<file path="config.mk">
export PLATFORM = asap7
export DESIGN_NAME = axis_router_flat
export DESIGN_NICKNAME = d
export VERILOG_FILES = /design/src/rtl/axis_router_if.sv /design/src/rtl/axis_router.sv /design/src/flat_wrapper.sv
export SDC_FILE = /design/constraint.sdc
export NUM_CORES = 1
export LEC_CHECK = 0
export BUFFER_PORTS_ARGS = -buffer_cell BUFx2_ASAP7_75t_R
export CAP_MARGIN = 20
export CORE_MARGIN = 0.5
export CORE_UTILIZATION = 52
export CORNER = WC
export DETAILED_ROUTE_END_ITERATION = 10
export PLACE_DENSITY = 0.86
export SLEW_MARGIN = 30
export SYNTH_ARGS = -nofsm -noshare
export SYNTH_HDL_FRONTEND = slang
export SYNTH_SLANG_ARGS = --single-unit
</file>
<file path="constraint.sdc">
# times in ps, capacitances in fF
create_clock -name axis_aclk -period 500 [get_ports axis_aclk]
set_input_delay 25 -clock axis_aclk [delete_from_list [all_inputs] [get_ports axis_aclk]]
set_output_delay 25 -clock axis_aclk [all_outputs]
set_load 1 [all_outputs]
</file>
<file path="src/rtl/axis_router_if.sv">
// AXI-Stream link bundle shared by the router's ingress and egress ports.
interface axis_router_if #(
  parameter int unsigned DATA_WIDTH = 32
);
  logic [DATA_WIDTH-1:0] tdata;
  logic                  tvalid;
  logic                  tready;
  logic                  tlast;
  logic                  tdest;

  // Source side: drives the payload, observes ready.
  modport master (output tdata, output tvalid, output tlast, output tdest, input tready);
  // Sink side: observes the payload, drives ready.
  modport slave  (input tdata, input tvalid, input tlast, input tdest, output tready);
endinterface

</file>
<file path="src/rtl/axis_router.sv">
// 1:2 AXI-Stream packet router: whole packets are steered to port A or B by the
// tdest of their first beat, through a 2-entry ingress buffer and per-port output registers.
module axis_router #(
  parameter int unsigned DATA_WIDTH = 32,
  parameter int unsigned CNT_WIDTH  = 16
) (
  input  logic                 axis_aclk,
  input  logic                 axis_aresetn,
  axis_router_if.slave         s0,
  axis_router_if.master        m0a,
  axis_router_if.master        m0b,
  output logic [CNT_WIDTH-1:0] pkt_cnt_a,
  output logic [CNT_WIDTH-1:0] pkt_cnt_b
);

  typedef struct packed {
    logic                  tdest;
    logic                  tlast;
    logic [DATA_WIDTH-1:0] tdata;
  } beat_t;

  typedef enum logic [1:0] {
    ST_SOP,
    ST_LOCK_A,
    ST_LOCK_B
  } state_t;

  state_t                state_q, state_d;
  beat_t                 buf_q [2];
  beat_t                 buf_d [2];
  logic                  wr_ptr_q, wr_ptr_d;
  logic                  rd_ptr_q, rd_ptr_d;
  logic [1:0]            count_q, count_d;
  logic                  s_ready_q, s_ready_d;
  logic                  a_valid_q, a_valid_d;
  logic                  b_valid_q, b_valid_d;
  beat_t                 a_beat_q, a_beat_d;
  beat_t                 b_beat_q, b_beat_d;
  logic [CNT_WIDTH-1:0]  cnt_a_q, cnt_a_d;
  logic [CNT_WIDTH-1:0]  cnt_b_q, cnt_b_d;

  beat_t                 head;
  logic                  head_valid;
  logic                  head_to_b;
  logic                  a_free;
  logic                  b_free;
  logic                  push;
  logic                  pop;

  // Routing decision, buffer bookkeeping, output register loads and packet FSM.
  always_comb begin
    state_d    = state_q;
    buf_d      = buf_q;
    wr_ptr_d   = wr_ptr_q;
    rd_ptr_d   = rd_ptr_q;
    a_valid_d  = a_valid_q;
    b_valid_d  = b_valid_q;
    a_beat_d   = a_beat_q;
    b_beat_d   = b_beat_q;
    cnt_a_d    = cnt_a_q;
    cnt_b_d    = cnt_b_q;

    head       = buf_q[rd_ptr_q];
    head_valid = (count_q != 2'd0);
    push       = s0.tvalid && s_ready_q;
    a_free     = !a_valid_q || m0a.tready;
    b_free     = !b_valid_q || m0b.tready;

    // Locked states ignore tdest on continuation beats.
    case (state_q)
      ST_LOCK_A: head_to_b = 1'b0;
      ST_LOCK_B: head_to_b = 1'b1;
      default:   head_to_b = head.tdest;
    endcase

    // Head-of-line: only the head may move, and only into its own port.
    pop = head_valid && (head_to_b ? b_free : a_free);

    if (push) begin
      buf_d[wr_ptr_q] = '{tdest: s0.tdest, tlast: s0.tlast, tdata: s0.tdata};
      wr_ptr_d        = !wr_ptr_q;
    end
    if (pop) begin
      rd_ptr_d = !rd_ptr_q;
    end
    count_d   = count_q + 2'(push) - 2'(pop);
    s_ready_d = (count_d < 2'd2);

    if (m0a.tready) begin
      a_valid_d = 1'b0;
    end
    if (m0b.tready) begin
      b_valid_d = 1'b0;
    end
    if (pop && !head_to_b) begin
      a_valid_d = 1'b1;
      a_beat_d  = '{tdest: 1'b0, tlast: head.tlast, tdata: head.tdata};
    end
    if (pop && head_to_b) begin
      b_valid_d = 1'b1;
      b_beat_d  = '{tdest: 1'b1, tlast: head.tlast, tdata: head.tdata};
    end

    if (pop) begin
      case (state_q)
        ST_SOP: begin
          if (!head.tlast) begin
            state_d = head.tdest ? ST_LOCK_B : ST_LOCK_A;
          end
        end
        default: begin
          if (head.tlast) begin
            state_d = ST_SOP;
          end
        end
      endcase
    end

    if (a_valid_q && m0a.tready && a_beat_q.tlast) begin
      cnt_a_d = cnt_a_q + CNT_WIDTH'(1);
    end
    if (b_valid_q && m0b.tready && b_beat_q.tlast) begin
      cnt_b_d = cnt_b_q + CNT_WIDTH'(1);
    end
  end

  // State, buffer and output registers; reset discards any buffered beats.
  always_ff @(posedge axis_aclk or negedge axis_aresetn) begin
    if (!axis_aresetn) begin
      state_q   <= ST_SOP;
      for (int i = 0; i < 2; i++) begin
        buf_q[i] <= '0;
      end
      wr_ptr_q  <= 1'b0;
      rd_ptr_q  <= 1'b0;
      count_q   <= 2'd0;
      s_ready_q <= 1'b0;
      a_valid_q <= 1'b0;
      b_valid_q <= 1'b0;
      a_beat_q  <= '0;
      b_beat_q  <= '0;
      cnt_a_q   <= '0;
      cnt_b_q   <= '0;
    end else begin
      state_q   <= state_d;
      buf_q     <= buf_d;
      wr_ptr_q  <= wr_ptr_d;
      rd_ptr_q  <= rd_ptr_d;
      count_q   <= count_d;
      s_ready_q <= s_ready_d;
      a_valid_q <= a_valid_d;
      b_valid_q <= b_valid_d;
      a_beat_q  <= a_beat_d;
      b_beat_q  <= b_beat_d;
      cnt_a_q   <= cnt_a_d;
      cnt_b_q   <= cnt_b_d;
    end
  end

  assign s0.tready  = s_ready_q;
  assign m0a.tvalid = a_valid_q;
  assign m0a.tdata  = a_beat_q.tdata;
  assign m0a.tlast  = a_beat_q.tlast;
  assign m0a.tdest  = a_beat_q.tdest;
  assign m0b.tvalid = b_valid_q;
  assign m0b.tdata  = b_beat_q.tdata;
  assign m0b.tlast  = b_beat_q.tlast;
  assign m0b.tdest  = b_beat_q.tdest;
  assign pkt_cnt_a  = cnt_a_q;
  assign pkt_cnt_b  = cnt_b_q;

endmodule
</file>
<file path="src/flat_wrapper.sv">
// flat-port wrapper written by rule: the top's interface ports become plain ports
module axis_router_flat 
#(
  parameter int unsigned DATA_WIDTH = 32,
  parameter int unsigned CNT_WIDTH  = 16
)
  (axis_aclk, axis_aresetn, pkt_cnt_a, pkt_cnt_b, s0_tdata, s0_tvalid, s0_tlast, s0_tdest, s0_tready, m0a_tdata, m0a_tvalid, m0a_tlast, m0a_tdest, m0a_tready, m0b_tdata, m0b_tvalid, m0b_tlast, m0b_tdest, m0b_tready);
  axis_router_if #(.DATA_WIDTH(DATA_WIDTH)) s0_i ();
  axis_router_if #(.DATA_WIDTH(DATA_WIDTH)) m0a_i ();
  axis_router_if #(.DATA_WIDTH(DATA_WIDTH)) m0b_i ();
  input  logic axis_aclk;
  input  logic axis_aresetn;
  output logic [CNT_WIDTH-1:0] pkt_cnt_a;
  output logic [CNT_WIDTH-1:0] pkt_cnt_b;
  input wire logic [$bits(s0_i.tdata)-1:0] s0_tdata;
  input wire logic [$bits(s0_i.tvalid)-1:0] s0_tvalid;
  input wire logic [$bits(s0_i.tlast)-1:0] s0_tlast;
  input wire logic [$bits(s0_i.tdest)-1:0] s0_tdest;
  output wire logic [$bits(s0_i.tready)-1:0] s0_tready;
  output wire logic [$bits(m0a_i.tdata)-1:0] m0a_tdata;
  output wire logic [$bits(m0a_i.tvalid)-1:0] m0a_tvalid;
  output wire logic [$bits(m0a_i.tlast)-1:0] m0a_tlast;
  output wire logic [$bits(m0a_i.tdest)-1:0] m0a_tdest;
  input wire logic [$bits(m0a_i.tready)-1:0] m0a_tready;
  output wire logic [$bits(m0b_i.tdata)-1:0] m0b_tdata;
  output wire logic [$bits(m0b_i.tvalid)-1:0] m0b_tvalid;
  output wire logic [$bits(m0b_i.tlast)-1:0] m0b_tlast;
  output wire logic [$bits(m0b_i.tdest)-1:0] m0b_tdest;
  input wire logic [$bits(m0b_i.tready)-1:0] m0b_tready;
  assign s0_i.tdata = s0_tdata;
  assign s0_i.tvalid = s0_tvalid;
  assign s0_i.tlast = s0_tlast;
  assign s0_i.tdest = s0_tdest;
  assign s0_tready = s0_i.tready;
  assign m0a_tdata = m0a_i.tdata;
  assign m0a_tvalid = m0a_i.tvalid;
  assign m0a_tlast = m0a_i.tlast;
  assign m0a_tdest = m0a_i.tdest;
  assign m0a_i.tready = m0a_tready;
  assign m0b_tdata = m0b_i.tdata;
  assign m0b_tvalid = m0b_i.tvalid;
  assign m0b_tlast = m0b_i.tlast;
  assign m0b_tdest = m0b_i.tdest;
  assign m0b_i.tready = m0b_tready;
  axis_router #(.DATA_WIDTH(DATA_WIDTH), .CNT_WIDTH(CNT_WIDTH)) u_core (.axis_aclk(axis_aclk), .axis_aresetn(axis_aresetn), .s0(s0_i), .m0a(m0a_i), .m0b(m0b_i), .pkt_cnt_a(pkt_cnt_a), .pkt_cnt_b(pkt_cnt_b));
endmodule
</file>
==> results of run 1 <==
-- area by class of cell --
type	count	area, um^2
clock buffer	20	3.82
clock inverter	12	2.03
fill	1082	67.8
inverter	143	6.25
multi-input combinational	434	41.4
sequential	176	66.7
tap	110	3.21
tie	177	7.74
timing repair buffer	308	23.2
-- cell families (layout without fill, tap and decap cells) --
family	Yosys count	in the layout	synth area share (%)
simple gates	218	218	16.4
compound gates	185	185	14.6
buf+inv	183	483	7.82
flops	176	176	56.9
xor+xnor	30	30	4.11
other cells	2	177	0.0746
fa+ha+maj	1	1	0.112
-- Yosys cell counts (2+ instances only) --
master and n:
OA21x2 38, AND2x2 7, AOI21x1 2, OR2x2 7, OAI21x1 6, NOR2x1 142
NAND2x1 35, XOR2x2 2, OR4x1 11, XNOR2x2 27, BUFx2 40, AND3x1 4
INVx1 143, AO21x1 135, OA211x2 3, OR3x1 11, DFFASRHQNx1 176
-- routing by layer --
layer | vias to the layer above | routed length (um) | track usage, %
M7 | - | 0 | 0
M6 | 0 | 0 | 0
M5 | 0 | 65 | 2.95
M4 | 90 | 207 | 2.69
M1 | 3188 | - | -
M3 | 525 | 1110 | 21.4
M2 | 4420 | 778 | 24.6
-- cells in the final DEF (no fill, tap or decap), types with 6 or more instances in the layout --
cell type,instances
AND2x2,7
AO21x1,135
BUFx10,17
BUFx2,297
BUFx6f,6
DFFASRHQNx1,176
INVx1,143
NAND2x1,35
NOR2x1,142
OA21x2,38
OAI21x1,6
OR2x2,7
OR3x1,11
OR4x1,11
TIEHIx1,176
XNOR2x2,27
-- final timing paths --
kind                              startpoint              endpoint  slack [ps]  cells after the start
min                             s0_tdata[28]      u_core.buf_q[62]           8                      5
max                        u_core.m0a.tvalid  u_core.pkt_cnt_a[14]          29                      6
max reg2reg                u_core.m0a.tvalid  u_core.pkt_cnt_a[14]          29                      6
min reg2reg                u_core.state_q[1]     u_core.state_q[1]          86                      1
min in group asynchronous       axis_aresetn  u_core.m0b.tdata[14]          10                      5
max in group asynchronous       axis_aresetn  u_core.m0a.tdata[24]         417                      5
-- stage by stage --
stage	utilization, %	setup WS, ps	hold WS, ps	power [W]
after floorplan	-	1.89	-3.25	0.00129
final	69.5	28.9	7.68	0.00176
after detailed placement	62.0	35.8	48.5	0.00145
after CTS	69.4	25.4	2.22	0.00176
after global placement	62.0	44.8	48.3	0.00144
after global routing	69.5	16.9	0.873	0.00183
-- power by group through the flow --
stage / clock [W] / combinational [W] / sequential (W)
after floorplan: 0 / 0.000631 / 0.000655
after global placement: 0 / 0.000765 / 0.000670
after detailed placement: 0 / 0.000778 / 0.000671
after CTS: 0.000265 / 0.000829 / 0.000667
after global routing: 0.000275 / 0.000876 / 0.000678
final: 0.000262 / 0.000832 / 0.000668
-- sequential cells by signal, indices dropped and copies added, names as in the netlist, 2 cells and up --
register          cells
u_core.buf_q         68
u_core.count_q        2
u_core.m0a.tdata     32
u_core.m0b.tdata     32
u_core.pkt_cnt_a     16
u_core.pkt_cnt_b     16
u_core.state_q        2
-- critical path, cell delays in order (launching register included) --
cell         delay, ps
DFFASRHQNx1         96
OR3x1               63
OR3x1               58
OR3x1               52
OR2x2               42
OR5x1               80
XNOR2x2             47
-- timing repair --
item | 4_1_cts | 5_1_grt
setup endpoints to repair | 0 | 0
hold buffers | 146 | 2
endpoints found under the hold margin | 134 | 2
==> qor.yml, run 1 <==
status: "finished, final reports clean"
cts_max_level: 4
totalWireLength_um: 2170
cp_max_fo: 3
drv_slew: 0
grt_max_degree: 63
postLayoutCellArea_um2: 154
coreArea_um2: 222
yosysWarnings: 1
via_per_inst: 5.96
clock_path_buffers: 2
drive_gt1_share_pct: 33.5
cp-start-kind: "flop"
clk_latency_ps: 125
io_pins: 142
track_usage_pct: 10.5
grt_setup_unrepaired: "false"
cellInternalPower_w: 0.00112
dpl_cell_area_um2: 138
synthArstFlopShare_pct: 100
p_sw_share_pct: 36.3
die_area_um2: 257
ys_ff_latch: 176
dpl.hpwl_um: 1410
setup_viol: 0
dr.pass1.iters: 3
synth.top_cell.area_share_pct: 56.9
grt_pass1_vias: 7679
p_seq_share_pct: 37.9
nets: 1296
die_x_um: 16.0
max_freq_mhz: 2120
drtIter0Drc: 171
netlist_area_um2: 117
synthCells: 795
n_antenna_cell: 0
power_switching_w: 0.000640
cts_buffers: 17
yosysTopAreaCell: "DFFASRHQNx1"
avgSynthCellArea_um2: 0.148
netlist-cell-type-count: 23
max-cap-violations: 0
clkPwrFrac_pct: 14.9
max-vdd-ir-drop_mv: 5.04
start_util_pct: 52.8
post-cts-setup-buffers: 0
via_count: 8223
clk_pin_slew_ps: 28
gp_congestion: 0.532
portBuffers: 140
rows: 55
synth-main-ff-cell: "DFFASRHQNx1"
tightest_slew_ps: 191
required_ps: 591
final_cells: 1380
drc: 0
arrival_ps: 562
finalCriticalPeriod_ps: 471
p_per_area_nw_per_um2: 11400
p_comb_share_pct: 47.2
cts_tree: "built"
clock-skew-final_ps: 9.65
cts_root_buffer: "BUFx4"
yosys-top-cells-area: "DFFASRHQNx1 (57%), NOR2x1 (11%), AO21x1 (10%)"
leakage_nw: 1340
path_class: "flop to flop"
detail-route-antenna-nets: 0
grt_overflow_total: 0
ys_seq_area_share_pct: 56.9
critPathCaptureType: "flop"
routedWlPerCell_um: 1.57
final_hold_viol_count: 0
max_slew_margin_pct: 40.3
tns_ps: 0
cts.sinks: 176
grt_pass1_wl_um: 3560
dp.cells: 1200
area_growth_pct: 31.6
die_h_um: 16.0
finalCritPeriodShare_pct: 94.2
holdCritPathClass: "input pin to flop"
No activity file was read; power rests on OpenSTA's default activity.
==> run 2: changes to the inputs <==
--- a/config.mk
+++ b/config.mk
@@ -11,6 +11,7 @@
 export CORE_UTILIZATION = 52
 export CORNER = WC
 export DETAILED_ROUTE_END_ITERATION = 10
+export MAX_ROUTING_LAYER = M5
 export PLACE_DENSITY = 0.86
 export SLEW_MARGIN = 30
 export SYNTH_ARGS = -nofsm -noshare
==> qor.yml, run 2 (synthesis results as in run 1) <==
path_class: "flop to flop"
final_hold_viol_count: 0
nets: 1298
drc: 0
track_usage_pct: 13.5
cts_max_level: 4
max_slew_margin_pct: 38.5
setup_viol: 0
portBuffers: 140
final_common_cell: "BUFx2"
tightest_slew_ps: 197
area_growth_pct: 31.3
cp_max_fo: 33
cp-start-kind: "flop"
grt_overflow_total: 0
coreArea_um2: 222
max-vdd-ir-drop_mv: 4.00
die_area_um2: 257
critPathCaptureType: "flop"
dpl.hpwl_um: 1410
tns_ps: 0
dr.pass1.iters: 4
die_h_um: 16.0
io_pins: 142
post-route-util_pct: 69.4
via_count: 8233
totalWireLength_um: 2140
clock-skew-final_ps: 8.77
cts_root_buffer: "BUFx4"
n_antenna_cell: 0
drv_slew: 0
finalCriticalPeriod_ps: 479
clk_latency_ps: 125
grt_max_degree: 62
drtIter0Drc: 190
die_x_um: 16.0
max_freq_mhz: 2090
p_per_area_nw_per_um2: 11500
grt_pass1_wl_um: 3540
via_per_inst: 5.97
routedWlPerCell_um: 1.55
layout_common_cells: "BUFx2 (293), DFFASRHQNx1 (176), TIEHIx1 (176)"
largest_reg_flops: 68
regMostFlops: "u_core.buf_q"
cts_tree: "built"
rows: 55
leakage_nw: 1370
fill_cells: 1086
required_ps: 595
holdCritPathClass: "input pin to flop"
grt_pass1_vias: 7633
grt_setup_unrepaired: "false"
cts_buffers: 17
start_util_pct: 52.8
status: "finished, final reports clean"
gp_congestion: 0.592
cts_hold_buf: 146
post-cts-setup-buffers: 0
cts.sinks: 176
drive_gt1_share_pct: 33.5
arrival_ps: 573
detail-route-antenna-nets: 0
finalCritPeriodShare_pct: 95.7
clk_pin_slew_ps: 24
clock_path_buffers: 2
max-cap-violations: 0
==> run 2: cell count changes in the layout (fill, tap and decap cells not counted), moves of 2 or more <==
cell / delta
BUFx10: +4
BUFx2: -4
BUFx6f: +3
CKINVDCx5p33: -3
INVx5: -3
BUFx3: +2
==> run 2: critical path, stage by stage (launching register included) <==
cell	delay [ps]
DFFASRHQNx1	111
NAND2x1	28
OA21x2	41
MAJx2	47
OA211x2	50
BUFx6f	53
NOR2x1	40
OR3x1	51
AOI21x1	19
==> run 2: layout make-up <==
class                           instances  area, um^2  area share, %
Tie cell                              177        7.74           5.02
Sequential cell                       176        66.7           43.3
Tap cell                              110        3.21           2.08
Clock buffer                           24        4.64           3.01
Inverter                              143        6.25           4.06
Timing Repair Buffer                  310        23.7           15.4
Clock inverter                          6       0.525          0.341
Multi-Input combinational cell        434        41.4           26.8
==> run 2: path summary, 6_finish.rpt <==
| path | from | end | slack [ps] | depth (start not counted) |
|---|---|---|---|---|
| max reg2reg | u_core.rd_ptr_q | u_core.state_q[0] | 21 | 8 |
| min reg2reg | u_core.state_q[1] | u_core.state_q[1] | 86 | 1 |
| max in group asynchronous | axis_aresetn | u_core.pkt_cnt_a[1] | 403 | 5 |
| min in group asynchronous | axis_aresetn | u_core.m0a.tdata[14] | 10 | 5 |
| max | u_core.rd_ptr_q | u_core.state_q[0] | 21 | 8 |
| min | s0_tvalid | u_core.wr_ptr_q | 6 | 4 |
==> run 2: power breakdown <==
group          total, W  leakage [nW]  switching [W]  internal (W)
Combinational  0.000841           846       0.000393      0.000448
Clock          0.000270           103       0.000116      0.000154
Sequential     0.000668           416       0.000121      0.000547
Total           0.00178          1370       0.000630       0.00115
==> run 2: through the flow <==
step	setup slack, ps	hold slack (ps)	area (um^2)	instances	total power [W]
after CTS	27.3	3.22	154	1378	0.00178
after floorplan	1.89	-3.25	125	970	0.00129
after global placement	35.0	47.7	138	1202	0.00144
after detailed placement	24.5	46.8	138	1202	0.00146
after global routing	6.68	0.767	154	1380	0.00185
final	21.3	6.49	154	1380	0.00178
==> run 2: metal layers <==
layer | wire (um) | vias to the layer above | GRT usage (%)
M1 | - | 3189 | -
M2 | 774 | 4402 | 24.6
M3 | 1080 | 549 | 20.9
M4 | 209 | 93 | 2.60
M5 | 73 | 0 | 3.23
M6 | 0 | 0 | -
M7 | 0 | - | -
